This run uses the ASAP7 PDK with modified .lib files. The gates' delay, capacitance and power values were changed, so the results differ from those of the original ASAP7. The other PDK files (.lef, .gds, wire RC) are unchanged.

File: src/rtl/rs_int_issue_select_pkg.sv
// Shared encodings and default widths for the integer reservation-station issue stage.
// Line state encodings must match the reservation-station lines that drive line_state.
package rs_int_issue_select_pkg;

  localparam int RS_LINES      = 4;
  localparam int RS_IDX_W      = 2;
  localparam int RS_ROB_ADDR_W = 4;
  localparam int RS_EXC_W      = 5;
  localparam int RS_OPGEN_W    = 6;
  localparam int RS_DATA_W     = 32;
  localparam int RS_STATE_W    = 3;

  typedef enum logic [RS_STATE_W-1:0] {
    RS_STATE_NONE   = 3'd0,
    RS_STATE_WRITE  = 3'd1,
    RS_STATE_READY  = 3'd2,
    RS_STATE_WAIT   = 3'd3,
    RS_STATE_COMMIT = 3'd4
  } rs_state_e;

endpackage

File: src/rtl/rs_int_issue_select_rr_pick_onehot.sv
// Round-robin picker: first requester at or after ptr, searching upward with wrap.
// Purely combinational so it can be shared with the memory-RS issue stage.
module rr_pick_onehot #(
  parameter int LINES = 4,
  parameter int IDX_W = 2
) (
  input  logic [LINES-1:0] req,
  input  logic [IDX_W-1:0] ptr,
  output logic [LINES-1:0] grant,
  output logic [IDX_W-1:0] idx,
  output logic             any
);

  logic [IDX_W-1:0] probe;

  // NOTE: every output gets a default before the loop so no path leaves it unassigned (no latch).
  always_comb begin
    grant = '0;
    idx   = '0;
    any   = 1'b0;
    probe = '0;
    for (int k = 0; k < LINES; k++) begin
      probe = ptr + IDX_W'(k);
      if (!any && req[probe]) begin
        any          = 1'b1;
        idx          = probe;
        grant[probe] = 1'b1;
      end
    end
  end

endmodule

File: src/rtl/rs_int_issue_select.sv
// Integer RS issue select: round-robin pick of a READY line into a one-entry
// output register that feeds the ALU through a valid/ready handshake.
module rs_int_issue_select
  import rs_int_issue_select_pkg::*;
#(
  parameter int LINES      = RS_LINES,
  parameter int IDX_W      = RS_IDX_W,
  parameter int ROB_ADDR_W = RS_ROB_ADDR_W,
  parameter int EXC_W      = RS_EXC_W,
  parameter int OPGEN_W    = RS_OPGEN_W,
  parameter int DATA_W     = RS_DATA_W,
  parameter int STATE_W    = RS_STATE_W
) (
  input  logic                       clk,
  input  logic                       rst,
  input  logic                       flush,
  input  logic [LINES*STATE_W-1:0]   line_state,
  input  logic [LINES*ROB_ADDR_W-1:0] line_rob_addr,
  input  logic [LINES*EXC_W-1:0]     line_exc_type,
  input  logic [LINES*OPGEN_W-1:0]   line_opgen,
  input  logic [LINES*DATA_W-1:0]    line_operand_1,
  input  logic [LINES*DATA_W-1:0]    line_operand_2,
  output logic [LINES-1:0]           line_issue_en,
  output logic                       alu_valid,
  input  logic                       alu_ready,
  output logic [IDX_W-1:0]           alu_line_idx,
  output logic [ROB_ADDR_W-1:0]      alu_rob_addr,
  output logic [EXC_W-1:0]           alu_exc_type,
  output logic [OPGEN_W-1:0]         alu_opgen,
  output logic [DATA_W-1:0]          alu_operand_1,
  output logic [DATA_W-1:0]          alu_operand_2,
  output logic [15:0]                issue_count
);

  logic [LINES-1:0] cand;
  logic [LINES-1:0] grant;
  logic [IDX_W-1:0] sel_idx;
  logic [IDX_W-1:0] ptr;
  logic             any_cand;
  logic             can_load;
  logic             fire;

  always_comb begin
    cand = '0;
    for (int i = 0; i < LINES; i++) begin
      cand[i] = (line_state[i*STATE_W +: STATE_W] == STATE_W'(RS_STATE_READY));
    end
  end

  rr_pick_onehot #(
    .LINES(LINES),
    .IDX_W(IDX_W)
  ) u_pick (
    .req  (cand),
    .ptr  (ptr),
    .grant(grant),
    .idx  (sel_idx),
    .any  (any_cand)
  );

  // The line leaves READY on the same edge, so this is a single-cycle pulse per op.
  assign can_load      = !alu_valid || alu_ready;
  assign fire          = any_cand && can_load && !flush && !rst;
  assign line_issue_en = fire ? grant : '0;

  // NOTE: sequential state uses non-blocking assignments so all registers update from pre-edge values.
  // NOTE: the payload register is reset too, because downstream sees zeros after reset rather than X.
  always_ff @(posedge clk) begin
    if (rst) begin
      ptr           <= '0;
      alu_valid     <= 1'b0;
      alu_line_idx  <= '0;
      alu_rob_addr  <= '0;
      alu_exc_type  <= '0;
      alu_opgen     <= '0;
      alu_operand_1 <= '0;
      alu_operand_2 <= '0;
    end else if (flush) begin
      alu_valid <= 1'b0;
    end else if (fire) begin
      ptr           <= sel_idx + IDX_W'(1);
      alu_valid     <= 1'b1;
      alu_line_idx  <= sel_idx;
      alu_rob_addr  <= line_rob_addr[sel_idx*ROB_ADDR_W +: ROB_ADDR_W];
      alu_exc_type  <= line_exc_type[sel_idx*EXC_W +: EXC_W];
      alu_opgen     <= line_opgen[sel_idx*OPGEN_W +: OPGEN_W];
      alu_operand_1 <= line_operand_1[sel_idx*DATA_W +: DATA_W];
      alu_operand_2 <= line_operand_2[sel_idx*DATA_W +: DATA_W];
    end else if (alu_ready) begin
      alu_valid <= 1'b0;
    end
  end

  // A handshake that coincides with flush is squashed and therefore not counted.
  always_ff @(posedge clk) begin
    if (rst) begin
      issue_count <= '0;
    end else if (alu_valid && alu_ready && !flush && (issue_count != 16'hFFFF)) begin
      issue_count <= issue_count + 16'd1;
    end
  end

endmodule

File: config.mk
export PLATFORM = asap7
export DESIGN_NAME = rs_int_issue_select
export DESIGN_NICKNAME = d
export VERILOG_FILES = /design/src/rtl/rs_int_issue_select_pkg.sv /design/src/rtl/rs_int_issue_select_rr_pick_onehot.sv /design/src/rtl/rs_int_issue_select.sv
export SDC_FILE = /design/constraint.sdc
export NUM_CORES = 1
export LEC_CHECK = 0
export BUFFER_PORTS_ARGS = -buffer_cell BUFx2_ASAP7_75t_R
export CAP_MARGIN = 30
export CORE_AREA = 2 2 19.1 19.3
export CORNER = TC
export CTS_CLUSTER_SIZE = 30
export DETAILED_ROUTE_END_ITERATION = 10
export DIE_AREA = 0 0 21.1 21.3
export GPL_TIMING_DRIVEN = 0
export PLACE_DENSITY = 0.67
export SETUP_SLACK_MARGIN = 5.0
export SLEW_MARGIN = 15
export SYNTH_ARGS = -nofsm -noshare
export SYNTH_HDL_FRONTEND = slang
export SYNTH_SLANG_ARGS = --single-unit
export TC_NLDM_LIB_FILES = /design/modified/asap7sc7p5t_AO_RVT_TT_nldm_211120.lib /design/modified/asap7sc7p5t_INVBUF_RVT_TT_nldm_220122.lib /design/modified/asap7sc7p5t_OA_RVT_TT_nldm_211120.lib /design/modified/asap7sc7p5t_SIMPLE_RVT_TT_nldm_211120.lib /design/modified/asap7sc7p5t_SEQ_RVT_TT_nldm_220123.lib
File: constraint.sdc
# times in ps, capacitances in fF
create_clock -name clk -period 690 [get_ports clk]
set_clock_uncertainty 5 [all_clocks]
set_input_delay 138 -clock clk [delete_from_list [all_inputs] [get_ports clk]]
set_output_delay 138 -clock clk [all_outputs]
set_load 2 [all_outputs]
File: asap7_excerpts/config.mk
# Some lines of asap7/config.mk
# A value set with ?= is a default, which the design's own settings replace.
export DONT_USE_CELLS          = *x1p*_ASAP7* *xp*_ASAP7*
export DONT_USE_CELLS          += SDF* ICG*
export IO_PLACER_H             ?= M4
export IO_PLACER_V             ?= M5
export MIN_ROUTING_LAYER       ?= M2
export MIN_CLK_ROUTING_LAYER   ?= M4
export MAX_ROUTING_LAYER       ?= M7
File: asap7_excerpts/tech.lef
# Some lines of asap7/lef/asap7_tech_1x_201209.lef
LAYER M2
  TYPE ROUTING ;
  DIRECTION HORIZONTAL ;
  WIDTH 0.018 ;
  PITCH 0.045 0.036 ;
END M2
LAYER M3
  TYPE ROUTING ;
  DIRECTION VERTICAL ;
  PITCH 0.036 ;
  WIDTH 0.018 ;
END M3
LAYER M4
  TYPE ROUTING ;
  DIRECTION HORIZONTAL ;
  PITCH 0.048 ;
  WIDTH 0.024 ;
END M4
LAYER M5
  TYPE ROUTING ;
  DIRECTION VERTICAL ;
  PITCH 0.048 ;
  WIDTH 0.024 ;
END M5
LAYER M6
  TYPE ROUTING ;
  DIRECTION HORIZONTAL ;
  PITCH 0.064 ;
  WIDTH 0.032 ;
END M6
LAYER M7
  TYPE ROUTING ;
  DIRECTION VERTICAL ;
  PITCH 0.064 ;
  WIDTH 0.032 ;
  TYPE ROUTING ;
  DIRECTION VERTICAL ;
END M7
# Some lines of asap7/lef/asap7sc7p5t_28_R_1x_220121a.lef
SITE asap7sc7p5t
  CLASS CORE ;
  SIZE 0.054 BY 0.270 ;
END asap7sc7p5t
File: asap7_excerpts/setRC.tcl
# Some lines of asap7/setRC.tcl
# Resistance in kohm and capacitance in fF, per um of wire. Final timing uses extracted values instead.
set_layer_rc -layer M2 -resistance 4.62311E-02 -capacitance 1.84542E-01
set_layer_rc -layer M3 -resistance 3.63251E-02 -capacitance 1.53955E-01
set_layer_rc -layer M4 -resistance 2.03083E-02 -capacitance 1.89434E-01
set_layer_rc -layer M5 -resistance 1.93005E-02 -capacitance 1.71593E-01
set_layer_rc -layer M6 -resistance 1.18619E-02 -capacitance 1.76146E-01
set_layer_rc -layer M7 -resistance 1.25311E-02 -capacitance 1.47030E-01
set_wire_rc -signal -resistance 3.23151E-02 -capacitance 1.73323E-01
set_wire_rc -clock -resistance 5.13971E-02 -capacitance 1.44549E-01
File: asap7_excerpts/modified/cells.lib
/* modified .lib (not the original values) */
/* An excerpt, not the whole library; the values are the modified ones that the flow read. Cells:
   for some kinds of gate, the type with the most instances after synthesis of run 1. It also covers
   part of the worst setup path after layout of run 1. Delay tables are given for some arcs of that
   path, cut to the rows and columns near its slews and loads. Of an arc's conditions, only those
   that set its delay on the path are kept. Further tables are examples, with their first few index
   points only. Units and nominal conditions, the same in each file, are given once. Everything else
   is left out. */
/* /design/modified/asap7sc7p5t_AO_RVT_TT_nldm_211120.lib (modified) */
library (asap7sc7p5t_AO_RVT_TT_nldm_211120) {
  delay_model : table_lookup;
  capacitive_load_unit (1,ff);
  leakage_power_unit : "1pW";
  time_unit : "1ps";
  voltage_unit : "1V";
  input_threshold_pct_fall : 50;
  input_threshold_pct_rise : 50;
  nom_voltage : 0.7;
  output_threshold_pct_fall : 50;
  output_threshold_pct_rise : 50;
  slew_lower_threshold_pct_fall : 10;
  slew_lower_threshold_pct_rise : 10;
  slew_upper_threshold_pct_fall : 90;
  slew_upper_threshold_pct_rise : 90;
  lu_table_template (delay_template_7x7_x1) {
    variable_1 : input_net_transition;
    variable_2 : total_output_net_capacitance;
  }
  cell (AO21x1_ASAP7_75t_R) {
    area : 0.08748;
    leakage_power () {
      value : 75.2265;
    }
    pin (Y) {
      direction : output;
      function : "(A1 * A2) + (B)";
    }
    pin (A1) {
      direction : input;
      capacitance : 0.572706;
    }
    pin (A2) {
      direction : input;
      capacitance : 0.587121;
    }
    pin (B) {
      direction : input;
      capacitance : 0.587859;
    }
  }
  cell (AOI221x1_ASAP7_75t_R) {
    area : 0.20412;
    pin (Y) {
      direction : output;
      function : "(!A1 * !B1 * !C) + (!A1 * !B2 * !C) + (!A2 * !B1 * !C) + (!A2 * !B2 * !C)";
      timing () {
        related_pin : "C";
        timing_sense : negative_unate;
        timing_type : combinational;
        when : "(A1 * !A2 * B1 * !B2)";
        cell_fall (delay_template_7x7_x1) {
          index_1 ("20, 40");
          index_2 ("2.88, 5.76");
          values ( \
            "29.7138, 45.8788", \
            "37.687, 53.7173" \
          );
        }
      }
    }
    pin (A1) {
      direction : input;
      capacitance : 0.908745;
    }
    pin (A2) {
      direction : input;
      capacitance : 0.860526;
    }
    pin (B1) {
      direction : input;
      capacitance : 0.908419;
    }
    pin (B2) {
      direction : input;
      capacitance : 0.866338;
    }
    pin (C) {
      direction : input;
      capacitance : 0.895332;
    }
  }
}
/* /design/modified/asap7sc7p5t_INVBUF_RVT_TT_nldm_220122.lib (modified) */
library (asap7sc7p5t_INVBUF_RVT_TT_nldm_211120) {
  lu_table_template (delay_template_7x7_x1) {
    variable_1 : input_net_transition;
    variable_2 : total_output_net_capacitance;
  }
  cell (BUFx2_ASAP7_75t_R) {
    area : 0.0729;
    leakage_power () {
      value : 73.67;
    }
    pin (Y) {
      direction : output;
      function : "A";
    }
    pin (A) {
      direction : input;
      capacitance : 0.486194;
    }
  }
  cell (BUFx6f_ASAP7_75t_R) {
    area : 0.1458;
    pin (Y) {
      direction : output;
      function : "A";
      timing () {
        related_pin : "A";
        timing_sense : positive_unate;
        timing_type : combinational;
        cell_fall (delay_template_7x7_x1) {
          index_1 ("10, 20, 40, 80, 160");
          index_2 ("2.88, 5.76, 11.52, 23.04");
          values ( \
            "29.889, 33.6922, 40.0591, 51.4184", \
            "35.9301, 39.6793, 46.0469, 57.3792", \
            "46.0926, 50.0279, 56.6167, 68.0419", \
            "60.1277, 64.4115, 71.2752, 82.9964", \
            "79.1239, 83.919, 91.4238, 103.676" \
          );
        }
      }
    }
    pin (A) {
      direction : input;
      capacitance : 1.09461;
    }
  }
  cell (INVx1_ASAP7_75t_R) {
    area : 0.04374;
    leakage_power () {
      value : 26.091;
    }
    pin (Y) {
      direction : output;
      function : "!A";
      timing () {
        related_pin : "A";
        timing_sense : negative_unate;
        timing_type : combinational;
        cell_rise (delay_template_7x7_x1) {
          index_1 ("5, 10, 20");
          index_2 ("0.72, 1.44, 2.88");
          values ( \
            "9.4628, 13.4825, 21.3384", \
            "11.9181, 15.9138, 23.7187", \
            "15.8827, 20.918, 28.9955" \
          );
        }
      }
    }
    pin (A) {
      direction : input;
      capacitance : 0.669522;
    }
  }
}
/* /design/modified/asap7sc7p5t_OA_RVT_TT_nldm_211120.lib (modified) */
library (asap7sc7p5t_OA_RVT_TT_nldm_211120) {
  lu_table_template (delay_template_7x7_x1) {
    variable_1 : input_net_transition;
    variable_2 : total_output_net_capacitance;
  }
  power_lut_template (power_template_7x7_x1) {
    variable_1 : input_transition_time;
    variable_2 : total_output_net_capacitance;
  }
  cell (OA21x2_ASAP7_75t_R) {
    area : 0.10206;
    leakage_power () {
      value : 135.145;
    }
    pin (Y) {
      direction : output;
      function : "(A1 * B) + (A2 * B)";
      timing () {
        related_pin : "A1";
        timing_sense : positive_unate;
        timing_type : combinational;
        cell_rise (delay_template_7x7_x1) {
          index_1 ("5, 10");
          index_2 ("1.44, 2.88, 5.76");
          values ( \
            "28.3971, 33.3621, 41.9797", \
            "30.4447, 35.4063, 44.0132" \
          );
        }
      }
      internal_power () {
        related_pin : "B";
        when : "(!A1 * A2)";
        rise_power (power_template_7x7_x1) {
          index_1 ("5, 10, 20");
          index_2 ("1.44, 2.88");
          values ( \
            "0.16305, 0.17093", \
            "0.159574, 0.167216", \
            "0.155646, 0.159184" \
          );
        }
      }
    }
    pin (A1) {
      direction : input;
      capacitance : 0.515856;
    }
    pin (A2) {
      direction : input;
      capacitance : 0.543949;
    }
    pin (B) {
      direction : input;
      capacitance : 0.532568;
    }
  }
}
/* /design/modified/asap7sc7p5t_SIMPLE_RVT_TT_nldm_211120.lib (modified) */
library (asap7sc7p5t_SIMPLE_RVT_TT_nldm_211120) {
  lu_table_template (delay_template_7x7_x1) {
    variable_1 : input_net_transition;
    variable_2 : total_output_net_capacitance;
  }
  power_lut_template (power_template_7x7_x1) {
    variable_1 : input_transition_time;
    variable_2 : total_output_net_capacitance;
  }
  cell (AND3x1_ASAP7_75t_R) {
    area : 0.08748;
    leakage_power () {
      value : 73.5548;
    }
    pin (Y) {
      direction : output;
      function : "(A * B * C)";
      timing () {
        related_pin : "B";
        timing_sense : positive_unate;
        timing_type : combinational;
        cell_fall (delay_template_7x7_x1) {
          index_1 ("10, 20, 40");
          index_2 ("0.72, 1.44, 2.88");
          values ( \
            "15.2149, 17.7019, 22.2476", \
            "18.3752, 20.8678, 25.4202", \
            "23.126, 25.7102, 30.3653" \
          );
        }
      }
      internal_power () {
        related_pin : "C";
        rise_power (power_template_7x7_x1) {
          index_1 ("5, 10");
          index_2 ("0.72, 1.44");
          values ( \
            "0.0576899, 0.0602064", \
            "0.0557928, 0.058194" \
          );
        }
      }
    }
    pin (A) {
      direction : input;
      capacitance : 0.607448;
    }
    pin (B) {
      direction : input;
      capacitance : 0.569605;
    }
    pin (C) {
      direction : input;
      capacitance : 0.568859;
    }
  }
  cell (NAND2x1_ASAP7_75t_R) {
    area : 0.08748;
    leakage_power () {
      value : 69.339;
    }
    pin (Y) {
      direction : output;
      function : "(!A) + (!B)";
      timing () {
        related_pin : "A";
        timing_sense : negative_unate;
        timing_type : combinational;
        cell_rise (delay_template_7x7_x1) {
          index_1 ("5, 10");
          index_2 ("0.72, 1.44");
          values ( \
            "10.0658, 12.9411", \
            "11.7297, 14.6994" \
          );
        }
      }
    }
    pin (A) {
      direction : input;
      capacitance : 0.960478;
    }
    pin (B) {
      direction : input;
      capacitance : 0.960621;
    }
  }
  cell (NOR2x1_ASAP7_75t_R) {
    area : 0.08748;
    leakage_power () {
      value : 36.9283;
    }
    pin (Y) {
      direction : output;
      function : "(!A * !B)";
      timing () {
        related_pin : "A";
        timing_sense : negative_unate;
        timing_type : combinational;
        cell_rise (delay_template_7x7_x1) {
          index_1 ("5, 10, 20");
          index_2 ("0.72, 1.44, 2.88");
          values ( \
            "9.11622, 11.872, 17.301", \
            "10.5931, 13.3707, 18.8279", \
            "12.938, 16.0287, 21.5152" \
          );
        }
      }
    }
    pin (A) {
      direction : input;
      capacitance : 1.12152;
    }
    pin (B) {
      direction : input;
      capacitance : 1.13924;
    }
  }
  cell (OR3x1_ASAP7_75t_R) {
    area : 0.08748;
    leakage_power () {
      value : 44.4539;
    }
    pin (Y) {
      direction : output;
      function : "(A) + (B) + (C)";
      timing () {
        related_pin : "A";
        timing_sense : positive_unate;
        timing_type : combinational;
        cell_rise (delay_template_7x7_x1) {
          index_1 ("5, 10, 20");
          index_2 ("0.72, 1.44");
          values ( \
            "19.5579, 24.0565", \
            "22.0212, 26.5113", \
            "26.2474, 30.7484" \
          );
        }
      }
    }
    pin (A) {
      direction : input;
      capacitance : 0.621084;
    }
    pin (B) {
      direction : input;
      capacitance : 0.580715;
    }
    pin (C) {
      direction : input;
      capacitance : 0.581015;
    }
  }
  cell (XNOR2x2_ASAP7_75t_R) {
    area : 0.16038;
    leakage_power () {
      value : 151.384;
    }
    pin (Y) {
      direction : output;
      function : "(A * B) + (!A * !B)";
      timing () {
        related_pin : "A";
        timing_sense : positive_unate;
        timing_type : combinational;
        when : "B";
        cell_rise (delay_template_7x7_x1) {
          index_1 ("5, 10, 20");
          index_2 ("1.44, 2.88");
          values ( \
            "30.1645, 35.2553", \
            "31.755, 36.845", \
            "34.8517, 39.9249" \
          );
        }
      }
    }
    pin (A) {
      direction : input;
      capacitance : 0.807304;
    }
    pin (B) {
      direction : input;
      capacitance : 0.780489;
    }
  }
}
/* /design/modified/asap7sc7p5t_SEQ_RVT_TT_nldm_220123.lib (modified) */
library (asap7sc7p5t_SEQ_RVT_TT_nldm_220123) {
  lu_table_template (delay_template_7x7) {
    variable_1 : input_net_transition;
    variable_2 : total_output_net_capacitance;
  }
  power_lut_template (passive_power_template_7x1) {
    variable_1 : input_transition_time;
  }
  cell (DFFHQNx1_ASAP7_75t_R) {
    area : 0.2916;
    leakage_power () {
      value : 119.463;
    }
    pin (QN) {
      direction : output;
      function : "IQN";
      timing () {
        related_pin : "CLK";
        timing_sense : non_unate;
        timing_type : rising_edge;
        cell_rise (delay_template_7x7) {
          index_1 ("40, 80");
          index_2 ("0.72, 1.44");
          values ( \
            "95.6416, 103.795", \
            "108.078, 116.199" \
          );
        }
      }
    }
    pin (CLK) {
      direction : input;
      capacitance : 0.403526;
      internal_power () {
        when : "(!D * !QN)";
        fall_power (passive_power_template_7x1) {
          index_1 ("5, 10, 20");
          values ( \
            "0.309872, 0.308019, 0.304833" \
          );
        }
      }
    }
    pin (D) {
      direction : input;
      capacitance : 0.474999;
    }
    ff (IQN,IQNN) {
      clocked_on : "CLK";
      next_state : "!D";
    }
  }
}
Results with the modified .lib:
Cells and area after synthesis of run 1, for the excerpt's cell types.
Instances and area: OA21x2 (count 184, area of all instances 18.779 um^2); INVx1 (count 121, area of all instances 5.293 um^2); DFFHQNx1 (count 100, area of all instances 29.160 um^2); AND3x1 (count 97, area of all instances 8.486 um^2); BUFx2 (count 78, area of all instances 5.686 um^2); AO21x1 (count 55, area of all instances 4.811 um^2); OR3x1 (count 24, area of all instances 2.100 um^2); AOI221x1 (count 23, area of all instances 4.695 um^2); XNOR2x2 (count 7, area of all instances 1.123 um^2); NAND2x1 (count 7, area of all instances 0.612 um^2); BUFx6f (count 6, area of all instances 0.875 um^2); NOR2x1 (count 4, area of all instances 0.350 um^2); types not in the excerpt (25) (count 291, area of all instances 33.461 um^2); total (count 997, area of all instances 115.430 um^2).

Slew, load and delay along the final worst setup path of run 1. Extracted parasitics: loads include the wires, and delays are computed at the effective capacitance, not at the whole load.

Path type: reg2out. Launch clock arrival: 119.7 ps.

Arcs: DFFHQNx1 (arc CLK to QN, edges rise to rise, input wire delay 0.0 ps, slew at the input 51.7 ps, load 1.21 fF, cell delay 104.8 ps, output arrival 224.4 ps); BUFx6f (arc A to Y, edges rise to rise, input wire delay 0.1 ps, slew at the input 37.3 ps, load 2.80 fF, cell delay 40.4 ps, output arrival 264.9 ps); BUFx3 (arc A to Y, edges rise to rise, input wire delay 0.1 ps, slew at the input 15.9 ps, load 2.53 fF, cell delay 35.0 ps, output arrival 300.1 ps); AND5x1 (arc B to Y, edges rise to rise, input wire delay 0.7 ps, slew at the input 20.4 ps, load 1.80 fF, cell delay 41.3 ps, output arrival 342.1 ps); AOI221x1 (arc C to Y, edges rise to fall, input wire delay 0.3 ps, slew at the input 23.8 ps, load 3.29 fF, cell delay 33.4 ps, output arrival 375.7 ps); BUFx6f (arc A to Y, edges fall to fall, input wire delay 0.3 ps, slew at the input 72.8 ps, load 6.56 fF, cell delay 62.1 ps, output arrival 438.2 ps); BUFx12f (arc A to Y, edges fall to fall, input wire delay 2.5 ps, slew at the input 26.6 ps, load 4.04 fF, cell delay 38.6 ps, output arrival 479.3 ps); AND3x1 (arc B to Y, edges fall to fall, input wire delay 0.3 ps, slew at the input 13.2 ps, load 1.16 fF, cell delay 17.7 ps, output arrival 497.3 ps); BUFx6f (arc A to Y, edges fall to fall, input wire delay 0.1 ps, slew at the input 10.5 ps, load 2.48 fF, cell delay 29.6 ps, output arrival 527.0 ps).

Data arrival time: 527.4 ps. Data required time: 547.0 ps. Setup slack: 19.6 ps.

Results with the modified .lib:
==> impl_results.md, run 1 <==
- CP max FO: 6
- Die Height: 21.3 um
- Syn Nets: approximately 1,300
- Slowest-stage cell, CP: DFFHQNx1
- GP Congestion: slightly below 0.6
- Rows: between 60 and 70
- DRC errors left: 0
- Global-route wire length before repair: 6640 um
- PD cells: 2180 nW/um2
- Clk sink count: 100
- Vias in the first global route: 10,700
- Synthesized flop and latch total: 100
- H-tree levels: 3
- Initial DRC count: 207
- Core Region: 289 um2
- CP endpoint kind: primary output
- Hold Crit Class: input pin to register
- Bufs on Longest Clock Path: 2
- RSZ-0062 raised after global routing: true
- Crit path cell chain: BUFx6f -> BUFx3 -> AND5x1 -> AOI221x1 -> BUFx6f -> BUFx12f -> AND3x1 -> BUFx6f
- Startpoint types: register
- Hold_buf cts: 0
- Die ar.: ~450 um2
- Synthesized area: 115 um2
- IO Pins: 434
- Worst VDD drop: 0.000649 V
- CTS tree: built
- Crit Path Class: register to primary output
- Clock root buffer: BUFx4
- Via count: 11,900
- GRT Util Overall: 11.9%
- PortBufs: 432
- Drt first pass iters: 4
- Detailed Place HPWL: between 3000 and 4000 um
- Final hold violations: 0
- Antenna Cells: 0
- Avg WL per Cell: 2.93 um
- Non-Filler Instances: around 1,600
- ANT nets after route: 0
- Die width: between 20 and 25 um
- Commonest cells after routing, fill and taps aside: BUFx2 (505), OA21x2 (184), INVx1 (121), DFFHQNx1 (100), AND3x1 (96)
- Data arrival, critical path: 527 ps
- Hold Worst Slack: ~28 ps
- Clock latency on the worst-skew pair: 124 ps
- Worst stage delay on the critical path: roughly 100 ps
- M2 WL: between 1500 and 2000 um
- Worst-Margin Slew: roughly 120 ps
- DR WL M3: 1920 um
- Critical path data required time: ~550 ps
- Final Net Count: approximately 1,800
- Max Slew Vio Count: 0
- Via density: 7.47
- Synth warn: 1
- Worst slew margin: around 63%
- Inserted Clock Buffers: 9
- DR WL M4: 663 um
- Tot Pwr: around 340 uW
- Final setup viols: 0
- Syn Inst Count: 997
- Min cycle time layout: 670 ps
- Share of cells above drive strength 1: 60.4%
- Clk slew on worst S/H paths: between 50 and 60 ps
- Post-synthesis sequential area ratio: 25.3%
- P_leak: 0.0954 uW
- Starting Density: 39.9%
- Placed Cells: about 1,600
- Routed WL: roughly 4700 um
- Crit path top cell by count: BUFx6f
- Final global-route overflow total: 0
- Library cells used by synthesis: 37
- Largest net degree at the start of global routing: 21
- Avg Cell Area, Syn: 0.116 um2
- Status: finished, final reports clean
- Final cycle utilization of the critical path: 97.2%
- Area grow syn2layout: 35.0%
- Commonest non-fill, non-tap cell in the layout: BUFx2
- Fmax: 1.49 GHz
- Max Cap Violations: 0
-- what timing repair did --
| action | CTS | global route |
|---|---|---|
| setup endpoints to repair | 4 | 4 |
| setup buffers | 28 | 7 |
| resized for setup | 16 | 3 |
| pin swaps | 3 | 2 |
-- metal layers --
layer  vias to the layer above  GRT usage [%]  part of all wire [%]
M1                        4556              -                     -
M2                        6138           23.8                    35
M3                         931           20.9                    41
M4                         312           7.26                    14
M5                           0           7.05                    10
M6                           0              0                     0
M7                           -              0                     0
-- worst max-delay path, delay by kind of cell, from the launching register on --
kind | cells | cell delay, ps
flops | 1 | 105
compound gates | 1 | 33
buf+inv | 5 | 206
simple gates | 2 | 59
-- Yosys cell counts --
library cell | instances | area share [%]
AND2x2 | 55 | 4.2
AND3x1 | 97 | 7.4
AND4x1 | 27 | 2.4
AND4x2 | 1 | 0.10
AND5x1 | 2 | 0.20
AO21x1 | 55 | 4.2
AO221x1 | 15 | 1.9
AO22x1 | 1 | 0.11
AO32x1 | 45 | 4.5
AOI211x1 | 2 | 0.30
AOI21x1 | 44 | 4.4
AOI221x1 | 23 | 4.1
AOI22x1 | 1 | 0.13
BUFx12f | 1 | 0.23
BUFx2 | 78 | 4.9
BUFx3 | 20 | 1.5
BUFx4f | 3 | 0.30
BUFx6f | 6 | 0.76
DFFHQNx1 | 100 | 25
INVx1 | 121 | 4.6
INVx2 | 2 | 0.10
NAND2x1 | 7 | 0.53
NAND2x2 | 1 | 0.13
NOR2x1 | 4 | 0.30
NOR3x1 | 3 | 0.42
OA211x2 | 4 | 0.40
OA21x2 | 184 | 16
OA22x2 | 45 | 5.7
OA31x2 | 1 | 0.19
OA33x2 | 1 | 0.13
OAI21x1 | 4 | 0.40
OR2x2 | 3 | 0.23
OR3x1 | 24 | 1.8
OR4x1 | 7 | 0.62
OR5x1 | 2 | 0.20
XNOR2x2 | 7 | 0.97
XOR2x1 | 1 | 0.15
-- metrics by stage --
step                      cell area, um2  setup slack, ps  TNS [ps]  util, %
after global routing                 156            -3.11     -3.17     53.9
after global placement               151            -52.3      -107     52.0
after CTS                            155            0.403         0     53.6
after detailed placement             151            -54.0      -112     52.0
final                                156             19.6         0     53.9
after floorplan                      115             70.0         0        -
-- cell families (layout without fill, tap and decap cells) --
logic type | count (synthesis) | count (layout) | share of synthesized area (%)
buffers and inverters | 231 | 706 | 12.4
XOR/XNOR | 8 | 8 | 1.12
AND/OR/NAND/NOR | 233 | 233 | 18.5
flip-flops | 100 | 100 | 25.3
AO/OA/AOI/OAI | 425 | 425 | 42.7
-- sequential cells by signal, summed over array words and instances, names as in the netlist --
| name | cells |
|---|---|
| issue_count | 16 |
| alu_exc_type | 5 |
| alu_rob_addr | 4 |
| ptr | 2 |
| alu_operand_2 | 32 |
| alu_line_idx | 2 |
| alu_valid | 1 |
| alu_operand_1 | 32 |
| alu_opgen | 6 |
-- layout make-up --
class / count / area, um2
Inverter: 123 / 5.41
Buffer: 100 / 8.65
Sequential cell: 100 / 29.2
Clock inverter: 7 / 1.18
Clock buffer: 9 / 0.919
Tap cell: 126 / 3.67
Fill cell: 1707 / 133
Multi-Input combinational cell: 666 / 72.1
Timing Repair Buffer: 467 / 34.8
-- power breakdown --
group	leakage [uW]	internal, uW	total (uW)	switching [uW]
sequential	0.0115	97.3	101	3.18
clock	0.00106	25.4	91.0	65.6
combinational	0.0829	70.5	148	77.8
-- final timing paths --
check,from,endpoint,slack (ps),cells after the start
worst max-delay path,ptr[0],line_issue_en[3],20,8
worst max register to register,ptr[0],alu_exc_type[3],92,10
worst min-delay path,line_operand_2[19],alu_operand_2[19],28,3
worst min register to register,issue_count[15],issue_count[15],87,1
Power figures use the tool's default switching activity.
==> inputs of run 2 (changes only) <==
BUFFER_PORTS_ARGS = default   (was -buffer_cell BUFx2_ASAP7_75t_R)
DONT_BUFFER_PORTS = 1   (was default)
PLACE_DENSITY = 0.53   (was 0.67)
Results with the modified .lib:
==> impl_results.md, run 2 (synthesis results as in run 1) <==
- RSZ-0062 raised after global routing: true (unchanged)
- PortBufs: 0 (was 432)
- Placed Cells: 1,123 (was 1,555)
- Antenna Cells: 0 (unchanged)
- Inserted Clock Buffers: 9 (unchanged)
- Area grow syn2layout: 8.46% (was 35.0%)
- Global-route wire length before repair: 6040 um (was 6640 um)
- Avg WL per Cell: 3.64 um (was 2.93 um)
- Final Net Count: 1,394 (was 1,799)
- Min cycle time layout: 661 ps (was 670 ps)
- Startpoint types: register (unchanged)
- Commonest cells after routing, fill and taps aside: OA21x2 (184), INVx1 (121), BUFx2 (114), DFFHQNx1 (100), AND3x1 (96) (was BUFx2 (505), OA21x2 (184), INVx1 (121), DFFHQNx1 (100), AND3x1 (96))
- Top Registers: alu_operand_1: 32 flops, alu_operand_2: 32 flops, issue_count: 16 flops (unchanged)
- Worst slew margin: 64.2% (was 63.1%)
- Rows: 63 (unchanged)
- Hold Crit Class: input pin to register (unchanged)
- Crit path cell chain: BUFx6f -> BUFx6f -> AND5x1 -> AOI221x1 -> BUFx6f -> BUFx2 -> AND3x1 (was BUFx6f -> BUFx3 -> AND5x1 -> AOI221x1 -> BUFx6f -> BUFx12f -> AND3x1 -> BUFx6f)
- Worst stage delay on the critical path: 104 ps (was 105 ps)
- Combined area of the multi-input logic cells: 72.1 um2 (about the same)
- DR WL M3: 1640 um (was 1920 um)
- Routed WL: 4340 um (was 4680 um)
- DRC errors left: 0 (unchanged)
- GRT Util Overall: 11.0% (was 11.9%)
- Data arrival, critical path: 518 ps (was 527 ps)
- Worst VDD drop: 0.000881 V (was 0.000649 V)
- Critical path data required time: 547 ps (about the same)
- Die ar.: 449 um2 (unchanged)
- H-tree levels: 3 (unchanged)
- Dpl cell area: 119 um2 (was 151 um2)
- Non-Filler Instances: 1,193 (was 1,598)
- Via count: 10,100 (was 11,900)
- Final cycle utilization of the critical path: 95.9% (was 97.2%)
- Largest net degree at the start of global routing: 20 (was 21)
- Fmax: 1.51 GHz (was 1.49 GHz)
- Share of cells above drive strength 1: 45.3% (was 60.4%)
- Starting Density: 39.9% (unchanged)
- Clock root buffer: BUFx4 (unchanged)
- Die width: 21.1 um (unchanged)
- Bufs on Longest Clock Path: 2 (unchanged)
- Final setup viols: 0 (unchanged)
- GP Congestion: 0.581 (was 0.589)
- Post-route setup TNS: 0 ps (unchanged)
- M2 WL: 1530 um (was 1620 um)
- Detailed Place HPWL: 3550 um (was 3790 um)
- P_leak: 0.0763 uW (was 0.0954 uW)
- Final hold violations: 0 (unchanged)
- Post-route cell area: 125 um2 (was 156 um2)
- Via density: 8.46 (was 7.47)
- Status: finished, final reports clean (unchanged)
- DR WL M4: 679 um (was 663 um)
- Initial DRC count: 191 (was 207)
- PD cells: 2390 nW/um2 (was 2180 nW/um2)
- Final global-route overflow total: 0 (unchanged)
- Drt first pass iters: 4 (unchanged)
- IO Pins: 434 (unchanged)
- Core Region: 289 um2 (unchanged)
- Clk sink count: 100 (unchanged)
- CTS tree: built (unchanged)
- Register area: 29.2 um2 (unchanged)
- CP max FO: 10 (was 6)
- Crit Path Class: register to primary output (unchanged)
- Fill cell count: 1,642 (was 1,707)
- Clock latency on the worst-skew pair: 122 ps (was 124 ps)
- Clk slew on worst S/H paths: 54 ps (was 58 ps)
- Worst path top cell family by delay: buffers and inverters (unchanged)
- Commonest non-fill, non-tap cell in the layout: OA21x2 (was BUFx2)
- Worst-Margin Slew: 115 ps (was 118 ps)
- Critical path buffers and inverters: 4 (was 5)
- Die Height: 21.3 um (unchanged)
- Max Cap Violations: 0 (unchanged)
- Tot Pwr: 299 uW (was 340 uW)
- Slowest-stage cell, CP: DFFHQNx1 (unchanged)
- ANT nets after route: 0 (unchanged)
- Max Slew Vio Count: 0 (unchanged)
- CP endpoint kind: primary output (unchanged)
- Hold Worst Slack: 6.47 ps (was 27.9 ps)
- Crit path top cell by count: BUFx6f (unchanged)
- Vias in the first global route: 9,253 (was 10,700)
## run 2: cell count changes in the layout (fill, tap and decap cells not counted)
cell,previous run,this run
BUFx3,49,36
INVx3,1,4
AO221x2,1,0
INVx4,2,0
BUFx2,505,114
BUFx12f,4,2
CKINVDCx6p67,2,0
INVx5,0,1
AND2x4,1,0
AND2x2,54,55
AO221x1,14,15
BUFx4f,2,3
## run 2: metal layers
layer  global-route usage [%]  up-vias
M2                       21.7     5223
M6                          0        0
M4                       8.33      288
M1                          -     3745
M5                       7.28        2
M7                          0        -
M3                       17.7      839
## run 2: final cells by class
class	instances	area share [%]
inverters	123	4.32
repair buffers	61	3.91
clock inverters	7	0.501
flip-flops and latches	100	23.3
well taps	126	2.93
multi-input cells	666	57.6
plain buffers	101	6.75
clock buffers	9	0.734
## run 2: worst paths after layout
kind / from / end / slack (ps) / cells after the start
worst max register to register: ptr[1] / alu_operand_1[15] / 80 / 9
worst max-delay path: ptr[0] / line_issue_en[3] / 29 / 7
worst min register to register: issue_count[15] / issue_count[15] / 86 / 1
worst min-delay path: line_operand_1[84] / alu_operand_1[20] / 6 / 2
## run 2: power by group
| group | internal, uW | total (uW) | switching [uW] |
|---|---|---|---|
| Sequential | 97.3 | 101 | 3.27 |
| Combinational | 46.5 | 113 | 66.0 |
| Clock | 24.3 | 86.2 | 61.9 |
| Total | 168 | 299 | 131 |
## run 2: timing repair
action                                  CTS  global route
setup buffers                            16             7
hold buffers                             23            15
pin swaps                                 1             1
endpoints found under the hold margin    18            14
endpoints found under the setup margin    3             3
gates resized for setup                   5             1
## run 2: through the flow
| stage | util (%) | setup slack (ps) |
|---|---|---|
| after floorplan | - | 70.0 |
| after global placement | 41.2 | -18.2 |
| after detailed placement | 41.2 | -19.3 |
| after CTS | 42.7 | 6.79 |
| after global routing | 43.3 | 4.14 |
| final | 43.3 | 28.6 |
==> inputs of run 3 (changes only) <==
CORE_AREA = 2 2 15.6 15.8   (was 2 2 19.1 19.3)
DIE_AREA = 0 0 17.6 17.8   (was 0 0 21.1 21.3)
PLACE_DENSITY = 0.78   (was 0.53)
Results with the modified .lib:
==> impl_results.md, run 3 (synthesis results as in run 1) <==
- Status: finished, final reports clean (unchanged)
- IO Pins: 434 (unchanged)
- DRC errors left: 0 (unchanged)
- Area grow syn2layout: 8.03% (was 8.46%)
- Worst stage delay on the critical path: 103 ps (was 104 ps)
- Clock latency on the worst-skew pair: 121 ps (was 122 ps)
- Critical path data required time: 547 ps (about the same)
- Commonest non-fill, non-tap cell in the layout: OA21x2 (unchanged)
- Largest net degree at the start of global routing: 20 (unchanged)
- Clock root buffer: BUFx4 (unchanged)
- Starting Density: 63.3% (was 39.9%)
- Final Net Count: 1,391 (was 1,394)
- Max Cap Violations: 0 (unchanged)
- GRT Util Overall: 14.3% (was 11.0%)
- Crit path cell chain: BUFx6f -> INVx2 -> OR5x1 -> BUFx3 -> OAI21x1 -> OR3x1 -> BUFx6f -> AND2x2 (was BUFx6f -> BUFx6f -> AND5x1 -> AOI221x1 -> BUFx6f -> BUFx2 -> AND3x1)
- Max Slew Vio Count: 0 (unchanged)
- Commonest cells after routing, fill and taps aside: OA21x2 (184), INVx1 (121), BUFx2 (110), DFFHQNx1 (100), AND3x1 (96) (was OA21x2 (184), INVx1 (121), BUFx2 (114), DFFHQNx1 (100), AND3x1 (96))
- Final setup viols: 0 (unchanged)
- Top Registers: alu_operand_1: 32 flops, alu_operand_2: 32 flops, issue_count: 16 flops (unchanged)
- P_leak: 0.0763 uW (about the same)
- Die ar.: 313 um2 (was 449 um2)
- Crit path top cell by count: BUFx6f (unchanged)
- Antenna Cells: 0 (unchanged)
- PD cells: 2410 nW/um2 (was 2390 nW/um2)
- GP Congestion: 0.631 (was 0.581)
- H-tree levels: 3 (unchanged)
- Fmax: 1.51 GHz (about the same)
- Worst-Margin Slew: 106 ps (was 115 ps)
- ANT nets after route: 0 (unchanged)
- Routed WL: 3960 um (was 4340 um)
- Worst slew margin: 66.8% (was 64.2%)
- Min cycle time layout: 662 ps (was 661 ps)
- Critical path buffers and inverters: 4 (unchanged)
- Slowest-stage cell, CP: DFFHQNx1 (unchanged)
- Crit Path Class: register to primary output (unchanged)
- Core Region: 182 um2 (was 289 um2)
- Final hold violations: 0 (unchanged)
- Hold Crit Class: input pin to register (unchanged)
- CTS tree: built (unchanged)
- Worst path top cell family by delay: buffers and inverters (unchanged)
- Initial DRC count: 293 (was 191)
- Clk slew on worst S/H paths: 51 ps (was 54 ps)
- PortBufs: 0 (unchanged)
- Die width: 17.6 um (was 21.1 um)
- Startpoint types: register (unchanged)
- Final global-route overflow total: 0 (unchanged)
- Data arrival, critical path: 519 ps (was 518 ps)
- Detailed Place HPWL: 3230 um (was 3550 um)
- Via density: 8.89 (was 8.46)
- RSZ-0062 raised after global routing: false (was true)
- Non-Filler Instances: 1,164 (was 1,193)
- Die Height: 17.8 um (was 21.3 um)
- Placed Cells: 1,097 (was 1,123)
- Bufs on Longest Clock Path: 2 (unchanged)
- Global-route wire length before repair: 5510 um (was 6040 um)
- Inserted Clock Buffers: 9 (unchanged)
- Clk sink count: 100 (unchanged)
- Vias in the first global route: 9,194 (was 9,253)
- CP endpoint kind: primary output (unchanged)
- Fill cell count: 1,052 (was 1,642)
- Avg WL per Cell: 3.40 um (was 3.64 um)
- Share of cells above drive strength 1: 45.1% (was 45.3%)
- Worst VDD drop: 0.00105 V (was 0.000881 V)
- Drt first pass iters: 5 (was 4)
- CP max FO: 12 (was 10)
- Via count: 10,400 (was 10,100)
- Final cycle utilization of the critical path: 96.0% (was 95.9%)
- Post-route setup TNS: 0 ps (unchanged)
- Rows: 50 (was 63)
==> run 3: changes by cell type in the layout (fill, tap and decap cells not counted), sizes merged <==
cell | before | now
CKINVDC | 0 | 2
INV | 130 | 128
BUF | 171 | 168
==> run 3: worst paths after layout <==
check | startpoint | end | slack, ps | cells after the start
setup / recovery | ptr[0] | line_issue_en[1] | 28 | 8
hold reg to reg | issue_count[15] | issue_count[15] | 86 | 1
setup reg to reg | ptr[1] | alu_operand_1[12] | 83 | 9
hold / removal | line_operand_2[19] | alu_operand_2[19] | 6 | 2
==> run 3: repair_timing <==
action                                  in CTS  in global routing
pin swaps                                    1                  1
endpoints found under the setup margin       3                  3
hold buffers                                 9                 25
setup buffers                               11                 13
hold endpoints to repair                     8                 18
gates resized for setup                      7                  0
==> run 3: per-layer routing <==
layer	GRT usage, %	routed length, um	vias up
M1	-	-	3739
M2	27.8	1150	5225
M3	23.6	1560	1106
M4	10.9	818	282
M5	9.16	435	0
M6	0	0	0
M7	0	0	-
==> run 3: metrics by stage <==
stage	util, %	power, uW	setup WS (ps)	cell area, um2	hold WS (ps)
final	68.4	300	27.8	125	6.32
after global routing	68.4	310	6.36	125	-1.42
after CTS	66.9	295	6.73	122	0.318
after detailed placement	64.9	209	12.1	118	86.7
after global placement	64.9	208	13.6	118	85.6
after floorplan	-	194	70.0	115	83.2
==> run 3: final cells by class <==
class / instances / area [um2] / share of cell area [%]
Clock inverter: 7 / 1.12 / 0.900
Tap cell: 100 / 2.92 / 2.34
Multi-Input combinational cell: 666 / 72.1 / 57.8
Buffer: 101 / 8.49 / 6.80
Inverter: 123 / 5.41 / 4.34
Clock buffer: 9 / 0.919 / 0.737
Timing Repair Buffer: 58 / 4.64 / 3.72
Sequential cell: 100 / 29.2 / 23.4
==> run 3: where the power goes <==
group / internal (uW) / switching, uW
combinational: 46.4 / 65.4
sequential: 97.3 / 3.33
clock: 24.9 / 62.7
